$ cat src/rtl/ekf_pkg.sv
// Shared definitions for the EKF stage sequencer: stage one-hot codes,
// sequencer FSM states and an elaboration-time log2 helper.
package ekf_pkg;

  localparam logic [2:0] STAGE_IDLE = 3'b000;
  localparam logic [2:0] STAGE_PRD  = 3'b001;
  localparam logic [2:0] STAGE_NEW  = 3'b010;
  localparam logic [2:0] STAGE_UPD  = 3'b100;

  typedef enum logic [2:0] {
    S_IDLE      = 3'd0,
    S_ISSUE     = 3'd1,
    S_WAIT_ACK  = 3'd2,
    S_WAIT_DONE = 3'd3,
    S_DONE      = 3'd4
  } state_t;

  // Ceiling log2; returns 0 for an argument of 1.
  function automatic int clog2(input int value);
    int v;
    int r;
    v = value - 1;
    r = 0;
    while (v > 0) begin
      r = r + 1;
      v = v >> 1;
    end
    return r;
  endfunction

endpackage

$ cat src/rtl/ekf_cmd_fifo.sv
// Synchronous command FIFO. Pointers carry one extra MSB so that full and
// empty are distinguished without a separate occupancy register.
module ekf_cmd_fifo
  import ekf_pkg::*;
#(
  parameter int WIDTH = 8,
  parameter int DEPTH = 4
) (
  input  logic                    i_clk,
  input  logic                    i_rst_n,
  input  logic                    i_push,
  input  logic                    i_pop,
  input  logic [WIDTH-1:0]        i_data,
  output logic [WIDTH-1:0]        o_head,
  output logic                    o_empty,
  output logic                    o_full,
  output logic [clog2(DEPTH):0]   o_cnt
);

  localparam int AW = clog2(DEPTH);

  logic [WIDTH-1:0] r_mem [DEPTH];
  logic [AW:0]      r_wr_ptr;
  logic [AW:0]      r_rd_ptr;
  logic             w_push;
  logic             w_pop;

  assign o_cnt   = r_wr_ptr - r_rd_ptr;
  assign o_empty = (r_wr_ptr == r_rd_ptr);
  assign o_full  = (r_wr_ptr[AW] != r_rd_ptr[AW]) &&
                   (r_wr_ptr[AW-1:0] == r_rd_ptr[AW-1:0]);
  assign o_head  = r_mem[r_rd_ptr[AW-1:0]];

  assign w_push = i_push && !o_full;
  assign w_pop  = i_pop && !o_empty;

  always_ff @(posedge i_clk or negedge i_rst_n) begin
    if (!i_rst_n) begin
      r_wr_ptr <= '0;
      r_rd_ptr <= '0;
    end else begin
      if (w_push) r_wr_ptr <= r_wr_ptr + 1'b1;
      if (w_pop)  r_rd_ptr <= r_rd_ptr + 1'b1;
    end
  end

  // Storage needs no reset: the pointers alone define which entries are live.
  always_ff @(posedge i_clk) begin
    if (w_push) r_mem[r_wr_ptr[AW-1:0]] <= i_data;
  end

endmodule

$ cat src/rtl/ekf_stage_sequencer.sv
// Queued command front-end for the EKF-SLAM Top: buffers stage commands and
// issues each as a stage_val pulse, tracking stage_rdy through to completion.
module ekf_stage_sequencer
  import ekf_pkg::*;
#(
  parameter int RSA_DW     = 32,
  parameter int RSA_AW     = 17,
  parameter int ROW_LEN    = 10,
  parameter int STAGE_NUM  = 3,
  parameter int FIFO_DEPTH = 4,
  parameter int PULSE_LEN  = 2,
  parameter int ACK_TO     = 64
) (
  input  logic                        clk,
  input  logic                        sys_rst,
  input  logic                        cmd_val,
  output logic                        cmd_rdy,
  input  logic [STAGE_NUM-1:0]        cmd_stage,
  input  logic [ROW_LEN-1:0]          cmd_l_k,
  input  logic [RSA_DW-1:0]           cmd_vlr,
  input  logic [RSA_AW-1:0]           cmd_alpha,
  input  logic [RSA_DW-1:0]           cmd_rk,
  input  logic [RSA_AW-1:0]           cmd_phi,
  output logic [STAGE_NUM-1:0]        stage_val,
  input  logic [STAGE_NUM-1:0]        stage_rdy,
  output logic [ROW_LEN-1:0]          l_k,
  output logic [RSA_DW-1:0]           vlr,
  output logic [RSA_AW-1:0]           alpha,
  output logic [RSA_DW-1:0]           rk,
  output logic [RSA_AW-1:0]           phi,
  output logic                        busy,
  output logic                        done,
  output logic [STAGE_NUM-1:0]        done_stage,
  output logic                        err_cmd,
  output logic                        err_to,
  output logic [clog2(FIFO_DEPTH):0]  fifo_cnt,
  output state_t                      o_dbg_state
);

  localparam int FW = STAGE_NUM + ROW_LEN + 2*RSA_DW + 2*RSA_AW;
  localparam int PW = clog2(PULSE_LEN) + 1;
  localparam int TW = clog2(ACK_TO) + 1;

  logic [FW-1:0]        w_fifo_din;
  logic [FW-1:0]        w_fifo_head;
  logic                 w_fifo_empty;
  logic                 w_fifo_full;
  logic [STAGE_NUM-1:0] w_head_stage;
  logic [ROW_LEN-1:0]   w_head_l_k;
  logic [RSA_DW-1:0]    w_head_vlr;
  logic [RSA_AW-1:0]    w_head_alpha;
  logic [RSA_DW-1:0]    w_head_rk;
  logic [RSA_AW-1:0]    w_head_phi;
  logic                 w_accept;
  logic                 w_cmd_onehot;
  logic                 w_pop;
  logic                 w_sel_rdy;
  state_t               w_nxt_state;

  state_t               r_state;
  logic                 r_rdy_en;
  logic [STAGE_NUM-1:0] r_stage;
  logic [STAGE_NUM-1:0] r_stage_val;
  logic [PW-1:0]        r_pulse_cnt;
  logic [TW-1:0]        r_to_cnt;
  logic                 r_acked;
  logic                 r_err_cmd;
  logic                 r_err_to;
  logic [ROW_LEN-1:0]   r_l_k;
  logic [RSA_DW-1:0]    r_vlr;
  logic [RSA_AW-1:0]    r_alpha;
  logic [RSA_DW-1:0]    r_rk;
  logic [RSA_AW-1:0]    r_phi;

  // Handshake: a command transfers on a rising clk edge where cmd_val && cmd_rdy;
  // cmd_rdy never depends on cmd_val. Illegal (non-one-hot) commands transfer too,
  // but are dropped instead of stored.
  assign cmd_rdy      = r_rdy_en && !w_fifo_full;
  assign w_accept     = cmd_val && cmd_rdy;
  assign w_cmd_onehot = (cmd_stage != '0) && ((cmd_stage & (cmd_stage - 1'b1)) == '0);
  assign w_fifo_din   = {cmd_stage, cmd_l_k, cmd_vlr, cmd_alpha, cmd_rk, cmd_phi};
  assign {w_head_stage, w_head_l_k, w_head_vlr, w_head_alpha, w_head_rk, w_head_phi} = w_fifo_head;
  assign w_sel_rdy    = |(stage_rdy & r_stage);

  ekf_cmd_fifo #(
    .WIDTH (FW),
    .DEPTH (FIFO_DEPTH)
  ) u_cmd_fifo (
    .i_clk   (clk),
    .i_rst_n (sys_rst),
    .i_push  (w_accept && w_cmd_onehot),
    .i_pop   (w_pop),
    .i_data  (w_fifo_din),
    .o_head  (w_fifo_head),
    .o_empty (w_fifo_empty),
    .o_full  (w_fifo_full),
    .o_cnt   (fifo_cnt)
  );

  always_comb begin
    w_nxt_state = r_state;
    w_pop       = 1'b0;
    case (r_state)
      S_IDLE: begin
        if (!w_fifo_empty && (|(stage_rdy & w_head_stage))) begin
          w_pop       = 1'b1;
          w_nxt_state = S_ISSUE;
        end
      end
      S_ISSUE: begin
        // An acknowledge already seen during the pulse skips WAIT_ACK entirely.
        if (r_pulse_cnt == PW'(PULSE_LEN - 1))
          w_nxt_state = (r_acked || !w_sel_rdy) ? S_WAIT_DONE : S_WAIT_ACK;
      end
      S_WAIT_ACK: begin
        if (!w_sel_rdy)                         w_nxt_state = S_WAIT_DONE;
        else if (r_to_cnt == TW'(ACK_TO - 1))   w_nxt_state = S_IDLE;
      end
      S_WAIT_DONE: begin
        if (w_sel_rdy) w_nxt_state = S_DONE;
      end
      S_DONE:  w_nxt_state = S_IDLE;
      default: w_nxt_state = S_IDLE;
    endcase
  end

  always_ff @(posedge clk or negedge sys_rst) begin
    if (!sys_rst) begin
      r_state     <= S_IDLE;
      r_rdy_en    <= 1'b0;
      r_stage     <= '0;
      r_stage_val <= '0;
      r_pulse_cnt <= '0;
      r_to_cnt    <= '0;
      r_acked     <= 1'b0;
      r_err_cmd   <= 1'b0;
      r_err_to    <= 1'b0;
      r_l_k       <= '0;
      r_vlr       <= '0;
      r_alpha     <= '0;
      r_rk        <= '0;
      r_phi       <= '0;
    end else begin
      r_state   <= w_nxt_state;
      r_rdy_en  <= 1'b1;
      r_err_cmd <= w_accept && !w_cmd_onehot;
      r_err_to  <= (r_state == S_WAIT_ACK) && (w_nxt_state == S_IDLE);
      r_to_cnt  <= (r_state == S_WAIT_ACK) ? r_to_cnt + 1'b1 : '0;
      if (w_pop) begin
        r_stage     <= w_head_stage;
        r_l_k       <= w_head_l_k;
        r_vlr       <= w_head_vlr;
        r_alpha     <= w_head_alpha;
        r_rk        <= w_head_rk;
        r_phi       <= w_head_phi;
        r_pulse_cnt <= '0;
        r_acked     <= 1'b0;
      end else if (r_state == S_ISSUE) begin
        r_pulse_cnt <= r_pulse_cnt + 1'b1;
        if (!w_sel_rdy) r_acked <= 1'b1;
      end
      if (w_nxt_state == S_ISSUE) r_stage_val <= w_pop ? w_head_stage : r_stage;
      else                        r_stage_val <= '0;
    end
  end

  assign stage_val   = r_stage_val;
  assign l_k         = r_l_k;
  assign vlr         = r_vlr;
  assign alpha       = r_alpha;
  assign rk          = r_rk;
  assign phi         = r_phi;
  assign busy        = (r_state != S_IDLE) || !w_fifo_empty;
  assign done        = (r_state == S_DONE);
  assign done_stage  = (r_state == S_DONE) ? r_stage : '0;
  assign err_cmd     = r_err_cmd;
  assign err_to      = r_err_to;
  assign o_dbg_state = r_state;

endmodule

$ cat config.mk
export PLATFORM = ihp-sg13g2
export DESIGN_NAME = ekf_stage_sequencer
export DESIGN_NICKNAME = d
export VERILOG_FILES = /design/src/rtl/ekf_pkg.sv /design/src/rtl/ekf_cmd_fifo.sv /design/src/rtl/ekf_stage_sequencer.sv
export SDC_FILE = /design/constraint.sdc
export NUM_CORES = 1
export LEC_CHECK = 0
export ABC_AREA = 1
export ABC_CLOCK_PERIOD_IN_PS = 2040
export BUFFER_PORTS_ARGS = -buffer_cell sg13g2_buf_2
export CORE_MARGIN = 25
export CORE_UTILIZATION = 45
export CTS_CLUSTER_SIZE = 5
export DETAILED_ROUTE_END_ITERATION = 10
export PLACE_DENSITY_LB_ADDON = 0.05
export SYNTH_ARGS = -nofsm -noshare
export SYNTH_HDL_FRONTEND = slang
export SYNTH_SLANG_ARGS = --single-unit
export TNS_END_PERCENT = 30
$ cat constraint.sdc
create_clock -name clk -period 2.04 [get_ports clk]
set_input_delay 0.102 -clock clk [delete_from_list [all_inputs] [get_ports clk]]
set_output_delay 0.102 -clock clk [all_outputs]
set_load 0.005 [all_outputs]
==> out/metrics.yaml, run 1 <==
setup_viol: 0
cp_max_fo: 8
fmax_mhz: 558
grt_max_degree: 17
crit_path_start_kind: "flip-flop"
cts_resized: 0
crit_path_top_delay_cell: "dfrbpq_1"
layout_setup_ws_ns: 0.247
core-area_um2: 104000
tns_ns: 0
wl_um: 94400
seq_area_frac_synth: 0.601
numCtsBuffers: 165
ff_latch_area_um2: 28400
fp-row-count: 85
utilization: 0.593
fin_nets: 3805
period_share: 0.879
design_area_um2: 61700
detailedPlace.worstSlack_ns: 0.217
fill_cells: 5412
clockRootBuffer: "buf_16"
maxSlewViolCount: 0
via_per_inst: 5.44
start_util: 0.455
place_congestion: 0.504
clk_pin_slew_ns: 0.02
critical_path_buf_inv_count: 4
pwr_density_cell_nw_per_um2: 806
critical_path.top_delay_family: "simple AND/OR/NAND/NOR gates"
htree_num_levels: 5
syn_area_um2: 47300
status: "complete, but fails checks"
layout-drive-gt1-share: 0.144
path_depth: 13
rsz0062_at_grt: "false"
cts_sinks: 580
cts_tree: "built"
syn_to_final_growth_pct: 30.4
n_antenna_cell: 0
min_path_type: "input port to flip-flop"
fin_skew_ns: 0.0107
clk_path_buf_depth: 4
portBuffers: 241
dpl-instance-area_um2: 51800
cts_setup_buffers: 0
cts_hold_buf: 112
slowest_delay_ns: 0.24
syn_inst: 2579
ff2ff_path_depth: 13
grt_pass1_vias: 21300
violations: "max-fanout violations"
vias: 20100
worstSetupPathType: "flip-flop to flip-flop"
grt_overflow_total: 0
hold_viol: 0
postRouteAntennaNets: 0
whs_path_depth: 5
vdd_drop_max_mv: 31.5
dr.pass1.iters: 5
tap_cells: 0
antenna_found_initial: 0
drc: 0
ys_ff_latch: 580
cp-end-kind: "flip-flop"
cp.arrival_ns: 2.05
slew_headroom: 0.873
wire_per_inst_um: 25.5
synth_cell_types: 27
tightest_slew_ns: 0.317
crit_top_cell: "nand2_1"
dieArea_um2: 140000
syn_area_per_cell_um2: 18.3
yosysWarningCount: 1
clock_latency_ns: 0.40
period_needed_ns: 1.79
hpwl_um: 71400
path_cells: "buf_1, nor2_1, nor2_1, nand2_1, nand2_1, nand2_1, nand3_1, nand2_2, buf_1, buf_2, buf_1, nand2_1, o21ai_1"
drt_iter0_drc: 779
boundaryPins: 242
multi_input_area_um2: 13900
grt.total_usage: 0.0880
required_ns: 2.30
drv_fanout: 1
grt_pass1_wl_um: 145000
maxCapViolCount: 0
die_height_um: 374
power.leakage_uw: 3.11
dieWidth_um: 374
final timing paths:
| path | end | start | slack, ns |
|---|---|---|---|
| max | rk[24]$_DFFE_PN0P_ | u_cmd_fifo.r_rd_ptr[0]$_DFFE_PN0P_ | 0.25 |
| min | o_dbg_state[2]$_DFF_PN0_ | stage_rdy[1] | 0.08 |
| max reg2reg | rk[24]$_DFFE_PN0P_ | u_cmd_fifo.r_rd_ptr[0]$_DFFE_PN0P_ | 0.25 |
| min reg2reg | r_to_cnt[0]$_DFF_PN0_ | r_to_cnt[0]$_DFF_PN0_ | 0.27 |
| max in group asynchronous | r_stage[0]$_DFF_PN0_ | sys_rst | 1.37 |
| min in group asynchronous | rk[10]$_DFFE_PN0P_ | sys_rst | 0.09 |
placed cells by master, fill, tap and decap left out, drive strengths merged:
cell type    instances
tiehi              445
a221oi             108
nand2              585
inv                246
nand2b              10
dfrbpq             580
o21ai              666
xnor2                8
and2                 4
nand3                8
dlygate4sd3        112
buf                757
nor3                11
nor2b               11
nor4                 1
xor2                 2
nand4                2
a21oi              112
nor2                30
power by group:
part	internal, uW	total, uW	switching (uW)
clock	12600	17100	4570
sequential	22000	23600	1620
combinational	3600	8970	5360
metrics by stage:
stage | cells | hold slack, ns | total power (uW)
after floorplan | 3023 | 0.199 | 29300
after global placement | 3408 | 0.256 | 32300
after detailed placement | 3409 | 0.267 | 32600
after CTS | 3698 | 0.0210 | 50000
after global routing | 3698 | 0.0564 | 52100
final | 3698 | 0.0811 | 49700
worst min-delay path, stage by stage:
cell and delay (ns):
buf_2 0.09, nand2_1 0.04, nand3_1 0.09, inv_1 0.06, nor4_1 0.04
synthesized netlist by cell type, drive strengths merged:
cell type  instances  area [um2]
a21oi            112        1020
a221oi           108        1570
and2               4        36.3
buf              194        3660
dfrbpq           580       28400
inv              246        1340
nand2            585        4440
nand2b            10        90.7
nand3              8        72.6
nand4              2        21.8
nor2              30         221
nor2b             11         114
nor3              11         107
nor4               1        10.9
o21ai            666        6040
tiehi              1        7.26
xnor2              8         116
xor2               2        29.0
layout make-up:
class / instances / area share
Timing Repair Buffer: 692 / 0.110
Sequential cell: 580 / 0.461
Multi-Input combinational cell: 1558 / 0.225
Clock buffer: 177 / 0.130
Tie cell: 445 / 0.0524
Inverter: 246 / 0.0218
kinds of logic (layout without fill, tap and decap cells):
kind of cell / after synthesis / after routing / share of synthesized area
compound gates: 886 / 886 / 0.182
simple gates: 662 / 662 / 0.108
flops: 580 / 580 / 0.601
buf+inv: 440 / 1115 / 0.106
xor+xnor: 10 / 10 / 0.00307
other cells: 1 / 445 / 0.000153
per-layer routing:
metal,wire length (um),vias to the layer above,track usage,part of all wire
Metal3,43400,154,0.150,0.46
Metal5,54,-,0,0.00057
Metal2,50000,9061,0.206,0.53
Metal1,-,10900,-,-
Metal4,962,4,0.000393,0.010
flip-flops by register name, indices dropped and copies added, names as in the netlist:
name	flops
stage_val	3
r_acked	1
vlr	32
r_to_cnt	7
phi	17
rk	32
u_cmd_fifo.r_rd_ptr	3
err_cmd	1
err_to	1
r_stage	3
u_cmd_fifo.r_wr_ptr	3
r_rdy_en	1
u_cmd_fifo.r_mem	444
l_k	10
alpha	17
r_pulse_cnt	2
o_dbg_state	3
Power figures use the tool's default switching activity.
==> run 2, diff against run 1 <==
--- a/config.mk
+++ b/config.mk
@@ -8,6 +8,8 @@
 export ABC_AREA = 1
 export ABC_CLOCK_PERIOD_IN_PS = 2040
 export BUFFER_PORTS_ARGS = -buffer_cell sg13g2_buf_2
+export CELL_PAD_IN_SITES_DETAIL_PLACEMENT = 0
+export CELL_PAD_IN_SITES_GLOBAL_PLACEMENT = 1
 export CORE_MARGIN = 25
 export CORE_UTILIZATION = 45
 export CTS_CLUSTER_SIZE = 5
==> run 2 against run 1 <==
  * The flow still finishes with violations (max-fanout violations)
  * Combinational power shrank 2%
  * Non-clock buffer count shrank 9
  * Core utilization shrank 0.10 points
  * Power shrank 0.35%
  * Worst setup slack gained 0.059 ns
  * Clock power is essentially flat
  * Hold slack gained 0.014 ns
  * Clock skew shrank 0.0032 ns
  * Sequential share of layout area grew 0.079 points
  * First-iteration DRC count shrank 0.13%
  * Critical path type unchanged
  * Highest routed layer is now Metal4
==> out/metrics.yaml, run 2 (synthesized netlist as in run 1, its figures left out) <==
multi_input_area_um2: 13900  # unchanged
ff_latch_area_um2: 28400  # unchanged
period_share: 0.850  # -0.0290
fmax_mhz: 577  # +3.4%
regToRegSetupSlack_ns: 0.31  # +0.06 ns
wire_per_inst_um: 25.3  # -0.79%
slowest_delay_ns: 0.27  # +0.03 ns
clk_pin_slew_ns: 0.02  # about the same
crit_path_start_kind: "flip-flop"
share_comb_of_total_power: 0.177  # -0.003
path_depth: 12  # -1
numCtsBuffers: 165  # unchanged
critical_path.top_delay_family: "simple AND/OR/NAND/NOR gates"
startpoint: "u_cmd_fifo.r_rd_ptr[0]$_DFFE_PN0P_"
wl_um: 93500  # -1.0%
fin_skew_ns: 0.00751  # -0.00321 ns
r2r_start: "u_cmd_fifo.r_rd_ptr[0]$_DFFE_PN0P_"
whs_ns: 0.0950  # +0.0139 ns
fill_cells: 5351  # -1.1%
clockRootBuffer: "buf_16"
hpwl_um: 70700  # -1.1%
grt.total_usage: 0.0867  # -0.00129
layout_commonest_cell: "o21ai_1"
drc: 0  # unchanged
dieArea_um2: 140000  # unchanged
critical_path_buf_inv_count: 2  # -2
wl_metal3_um: 42200  # -2.8%
crit_top_cell: "nand2_1"
endpoint: "stage_val[0]$_DFF_PN0_"
drt_iter0_drc: 778  # -0.13%
required_ns: 2.25  # -0.05 ns
path_cells: "buf_1, nor2_1, nor2_1, nand2_1, nand2_1, nand2_1, nand3_1, nand2_2, buf_4, nand2b_1, nand2_1, nor2_1"
cp.arrival_ns: 1.94  # -0.11 ns
whs_path_depth: 5  # unchanged
tightest_slew_ns: 0.437  # +0.120 ns
tns_ns: 0  # unchanged
status: "complete, but fails checks"
detailedPlace.worstSlack_ns: 0.280  # +0.0633 ns
clk_path_buf_depth: 4  # unchanged
crit_path_top_delay_cell: "dfrbpq_1"
tap_cells: 0  # unchanged
portBuffers: 241  # unchanged
cp-end-kind: "flip-flop"
swShare: 0.231  # -0.00137
p_int_uw: 38100  # -0.18%
cts_sinks: 580  # unchanged
routed.top_layer: "Metal4"
n_antenna_cell: 0  # unchanged
via_per_inst: 5.42  # -0.38%
p_sw_uw: 11400  # -0.94%
rr_endpoint: "stage_val[0]$_DFF_PN0_"
fin_nets: 3796  # -0.24%
core-area_um2: 104000  # unchanged
boundaryPins: 242  # unchanged
dr.pass1.iters: 5  # unchanged
largest_reg_flops: 444  # unchanged
vias: 20000  # -0.62%
design_area_um2: 61600  # -0.17%
setup_viol: 0  # unchanged
maxCapViolCount: 0  # unchanged
cts_setup_buffers: 0  # unchanged
rsz0062_at_grt: "false"
fp-row-count: 85  # unchanged
slew_headroom: 0.826  # -0.0480
postRouteAntennaNets: 0  # unchanged
maxSlewViolCount: 0  # unchanged
ff2ff_path_depth: 12  # -1
dieWidth_um: 374  # unchanged
die_height_um: 374  # unchanged
layout-drive-gt1-share: 0.143  # -0.000462
pwr_density_cell_nw_per_um2: 804  # -0.18%
final_cell_mix: "666 x o21ai_1, 580 x dfrbpq_1, 531 x nand2_1"
min_path_type: "input port to flip-flop"
dpl-instance-area_um2: 51700  # -0.20%
drv_fanout: 1  # unchanged
cts_tree: "built"
drt-metal2-wl_um: 50100  # +0.27%
grt_max_degree: 17  # unchanged
worstSetupPathType: "flip-flop to flip-flop"
clock_latency_ns: 0.39  # about the same
start_util: 0.455  # unchanged
grt_overflow_total: 0  # unchanged
violations: "max-fanout violations"
vdd_drop_max_mv: 20.7  # -34%
wl_metal4_um: 1130  # +17%
antenna_found_initial: 0  # unchanged
cp_max_fo: 7  # -1
syn_to_final_growth_pct: 30.2
clockPowerShare: 0.346  # about the same
place_congestion: 0.503  # -0.12%
grt_pass1_vias: 21100  # -0.55%
power.leakage_uw: 3.13  # +0.66%
layout_setup_ws_ns: 0.306  # +0.0592 ns
grt_pass1_wl_um: 143000  # -1.1%
p_seq_frac: 0.477  # +0.002
period_needed_ns: 1.73  # -0.0592 ns
htree_num_levels: 5  # unchanged
hold_viol: 0  # unchanged
[run 2: layer usage]
metal / track usage / up-vias
Metal4: 0 / 0
Metal1: - / 10900
Metal2: 0.207 / 8912
Metal3: 0.145 / 179
Metal5: 0 / -
[run 2: layout make-up]
| cell class | instances | area share |
|---|---|---|
| inverters | 246 | 0.0218 |
| tie cells | 445 | 0.0525 |
| clock buffers | 177 | 0.130 |
| flip-flops and latches | 580 | 0.461 |
| repair buffers | 683 | 0.108 |
| multi-input cells | 1558 | 0.226 |
[run 2: worst min path at each step]
stage	from	end	slack [ns]
2_1_floorplan	sys_rst	alpha[0]$_DFFE_PN0P_	0.20
3_3_place_gp	r_to_cnt[0]$_DFF_PN0_	r_to_cnt[0]$_DFF_PN0_	0.26
3_5_place_dp	r_to_cnt[0]$_DFF_PN0_	r_to_cnt[0]$_DFF_PN0_	0.27
4_1_cts	stage_rdy[0]	o_dbg_state[2]$_DFF_PN0_	0.04
5_1_grt	stage_rdy[0]	o_dbg_state[2]$_DFF_PN0_	0.12
6_report	stage_rdy[0]	o_dbg_state[2]$_DFF_PN0_	0.09
[run 2: what timing repair did]
action,in CTS,in global routing
gates resized for setup,0,0
hold buffers,112,0
endpoints found under the hold margin,439,0
[run 2: worst min-delay path, stage by stage]
cell     delay [ns]
buf_2          0.07
nand2_1        0.04
nand3_1        0.12
inv_1          0.07
nor4_1         0.05
[run 2: power groups by stage]
| stage | clock network, uW | registers, uW | logic, uW |
|---|---|---|---|
| floorplan | 0 | 23200 | 6100 |
| global placement | 0 | 23600 | 8560 |
| detailed placement | 0 | 23700 | 8730 |
| CTS | 17300 | 23600 | 8920 |
| global route | 17800 | 24000 | 10100 |
| finish | 17100 | 23600 | 8790 |
[run 2: stage by stage]
stage | power, uW | util | cells
after floorplan | 29300 | - | 3023
after global placement | 32200 | 0.498 | 3400
after detailed placement | 32400 | 0.498 | 3400
after CTS | 49800 | 0.592 | 3689
after global routing | 51800 | 0.592 | 3689
final | 49500 | 0.592 | 3689
==> run 3, diff against run 2 <==
--- a/config.mk
+++ b/config.mk
@@ -5,8 +5,8 @@
 export SDC_FILE = /design/constraint.sdc
 export NUM_CORES = 1
 export LEC_CHECK = 0
-export ABC_AREA = 1
-export ABC_CLOCK_PERIOD_IN_PS = 2040
+export ABC_AREA = 0
+export ABC_CLOCK_PERIOD_IN_PS = 1400
 export BUFFER_PORTS_ARGS = -buffer_cell sg13g2_buf_2
 export CELL_PAD_IN_SITES_DETAIL_PLACEMENT = 0
 export CELL_PAD_IN_SITES_GLOBAL_PLACEMENT = 1
==> constraint.sdc (replaced) <==
create_clock -name clk -period 1.4 [get_ports clk]
set_input_delay 0.07 -clock clk [delete_from_list [all_inputs] [get_ports clk]]
set_output_delay 0.07 -clock clk [all_outputs]
set_load 0.005 [all_outputs]
==> run 3 against run 2 <==
  * The run ends with max-fanout violations, negative setup slack unresolved
  * Register-to-register slack lost 0.37 ns
  * Clock power is 46% higher
  * Cell count decreased by 29%
  * Largest cell class unchanged
==> out/metrics.yaml, run 3 <==
worstSetupPathType: "flip-flop to flip-flop"
synth_common_cells: "580 x dfrbpq_1, 562 x mux2_1, 109 x mux4_1, 35 x buf_1, 26 x buf_4"
cp-end-kind: "flip-flop"
clk_path_buf_depth: 4  # unchanged
crit_top_cell: "buf_16"
drt_iter0_drc: 458  # -41%
violations: "max-fanout violations, negative setup slack"
p_int_uw: 54200  # +42%
fin_cells: 2612  # -29%
slew_headroom: 0.842  # +0.0162
rsz0062_at_grt: "true"
place_congestion: 0.525  # +4.2%
numCtsBuffers: 165  # unchanged
htree_num_levels: 5  # unchanged
yosysWarningCount: 1  # unchanged
dieWidth_um: 368  # -1.7%
core-area_um2: 99500  # -4.2%
synth_area_leader_cell: "dfrbpq_1"
fmax_mhz: 683  # +18%
crit_path_top_delay_cell: "dfrbpq_2"
drc: 0  # unchanged
portBuffers: 241  # unchanged
start_util: 0.457  # +0.00140
yosysMostFrequentCell: "dfrbpq_1"
share_comb_of_total_power: 0.111  # -0.066
drt-metal2-wl_um: 44900  # -10%
tightest_slew_ns: 0.397  # -0.0406 ns
fp-row-count: 83  # -2.4%
clockRootBuffer: "buf_16"
wl_um: 84400  # -9.7%
syn_area_per_cell_um2: 31.0  # +69%
synth_top_area_frac: 0.625  # +0.0247
design_area_um2: 65100  # +5.7%
p_sw_uw: 10600  # -7.6%
grt_pass1_wl_um: 127000  # -12%
cts_tree: "built"
required_ns: 1.67  # -0.58 ns
cp_max_fo: 8  # +1
postRouteAntennaNets: 0  # unchanged
cts_sinks: 580  # unchanged
placedCellCount: 2266  # -33%
synth_cell_types: 32  # +19%
tns_ns: -11.53  # -11.53 ns
wire_per_inst_um: 32.3  # +28%
swShare: 0.163  # -0.0678
syn_inst: 1465  # -43%
tap_cells: 0  # unchanged
layout_setup_ws_ns: -0.0645  # -0.371 ns
cp.arrival_ns: 1.73  # -0.21 ns
path_cells: "xor2_1, nand3b_1, nand4_1, buf_2, nand2b_2, buf_8, buf_16, buf_16, mux2_1"
final_cell_mix: "577 x dfrbpq_1, 562 x mux2_1, 445 x tiehi"
synthTopCellsByArea: "dfrbpq_1 63%, mux2_1 22%, mux4_1 9.1%"
drv_fanout: 1  # unchanged
period_needed_ns: 1.46  # -0.269 ns
syn_area_um2: 45400  # -3.9%
power.leakage_uw: 2.85  # -8.7%
min_path_type: "input port to flip-flop"
fin_skew_ns: 0.0119  # +0.00435 ns
syn_to_final_growth_pct: 43.2
dieArea_um2: 135000  # -3.4%
p_seq_frac: 0.504  # +0.027
wl_metal4_um: 159  # -86%
boundaryPins: 242  # unchanged
detailedPlace.worstSlack_ns: -0.196  # -0.476 ns
hold_viol: 0  # unchanged
clk_pin_slew_ns: 0.02  # about the same
status: "complete, but fails checks"
dpl-instance-area_um2: 52600  # +1.7%
via_per_inst: 5.55  # +2.4%
p_total_uw: 64800  # +31%
dr.pass1.iters: 4  # -1
crit_path_start_kind: "flip-flop"
vias: 14500  # -28%
largest_reg_flops: 444  # unchanged
ys_ff_latch: 580  # unchanged
layout_commonest_cell: "dfrbpq_1"
slowest_delay_ns: 0.22  # -0.05 ns
antenna_found_initial: 0  # unchanged
maxCapViolCount: 0  # unchanged
clockPowerShare: 0.385  # +0.039
layout-drive-gt1-share: 0.235  # +0.0921
grt.total_usage: 0.0807  # -0.00593
setup_viol: 377  # +377
n_antenna_cell: 0  # unchanged
hpwl_um: 62300  # -12%
grt_pass1_vias: 16600  # -22%
clock_latency_ns: 0.40  # about the same
fin_nets: 2719  # -28%
pwr_density_cell_nw_per_um2: 995  # +24%
die_height_um: 368  # -1.7%
seq_area_frac_synth: 0.625  # +0.0247
vdd_drop_max_mv: 9.73  # -53%
maxSlewViolCount: 0  # unchanged
synthFlopType: "dfrbpq_1"
period_share: 1.05  # +0.196
grt_overflow_total: 0  # unchanged
wl_metal3_um: 39400  # -6.7%
grt_max_degree: 17  # unchanged
[run 3: changes by cell type after synthesis, sizes merged, moves of 8 or more]
| cell | delta |
|---|---|
| nor3 | -9 |
| buf | -84 |
| a221oi | -108 |
| o21ai | -662 |
| a21oi | -106 |
| inv | -244 |
| nor2 | -15 |
| nand2 | -574 |
| nor2b | -8 |
| mux4 | +109 |
| mux2 | +562 |
| xor2 | +8 |
[run 3: logic make-up after synthesis]
group | after synthesis | share of synthesized area
xor gates and xnor gates | 21 | 0.00671
buffers and inverters | 112 | 0.0361
muxes | 671 | 0.316
and+or+nand+nor | 66 | 0.0131
other | 1 | 0.000160
DFF | 580 | 0.625
AOI/OAI and AO/OA | 14 | 0.00299
[run 3: worst paths after layout]
path,start,endpoint,slack (ns),depth (start not counted)
worst min register to register,r_acked$_DFFE_PN0P_,r_acked$_DFFE_PN0P_,0.28,2
max in group asynchronous,sys_rst,vlr[14]$_DFFE_PN0P_,0.88,3
worst min-delay path,stage_rdy[2],r_acked$_DFFE_PN0P_,0.08,5
worst max-delay path,u_cmd_fifo.r_rd_ptr[0]$_DFFE_PN0P_,u_cmd_fifo.r_mem[1][82]$_DFFE_PP_,-0.06,9
worst max register to register,u_cmd_fifo.r_rd_ptr[0]$_DFFE_PN0P_,u_cmd_fifo.r_mem[1][82]$_DFFE_PP_,-0.06,9
min in group asynchronous,sys_rst,rk[19]$_DFFE_PN0P_,0.14,2
[run 3: area by class of cell]
class,count,area (um2)
fillers,4211,34500
repair buffers,636,9940
tie cells,445,3230
clock buffers,177,8030
multi-input cells,772,15400
inverters,2,10.9
flip-flops and latches,580,28400
[run 3: metrics by stage]
step                      hold WS, ns  utilization
after floorplan                 0.167            -
after CTS                      0.0283        0.634
after detailed placement        0.278        0.528
final                          0.0779        0.654
after global placement          0.274        0.528
after global routing           0.0565        0.654
[run 3: power groups by stage]
| stage | registers (uW) | logic [uW] | clock network [uW] |
|---|---|---|---|
| 4_1_cts | 32700 | 6940 | 25100 |
| 3_5_place_dp | 32800 | 6500 | 0 |
| 5_1_grt | 33100 | 7810 | 25900 |
| 6_report | 32600 | 7210 | 24900 |
| 3_3_place_gp | 32700 | 6410 | 0 |
| 2_1_floorplan | 32000 | 5240 | 0 |
[run 3: critical path, delay by kind of cell, from the launching register on]
kind                   cells  cell delay, ns
buffers and inverters      4            0.43
multiplexers               1            0.14
XOR/XNOR                   1            0.17
flip-flops                 1            0.22
AND/OR/NAND/NOR            3            0.39
[run 3: layer usage]
layer / share of wire / vias to the layer above / GRT usage
Metal5: 0 / - / 0
Metal4: 0.0019 / 0 / 0
Metal3: 0.47 / 29 / 0.138
Metal2: 0.53 / 6582 / 0.189
Metal1: - / 7891 / -
[run 3: what timing repair did]
item                       CTS  global route
hold endpoints to repair   441             0
gates resized for setup     69           124
hold buffers               113             0
setup endpoints to repair  552           561
setup buffers               12            45
pin swaps                   11             9
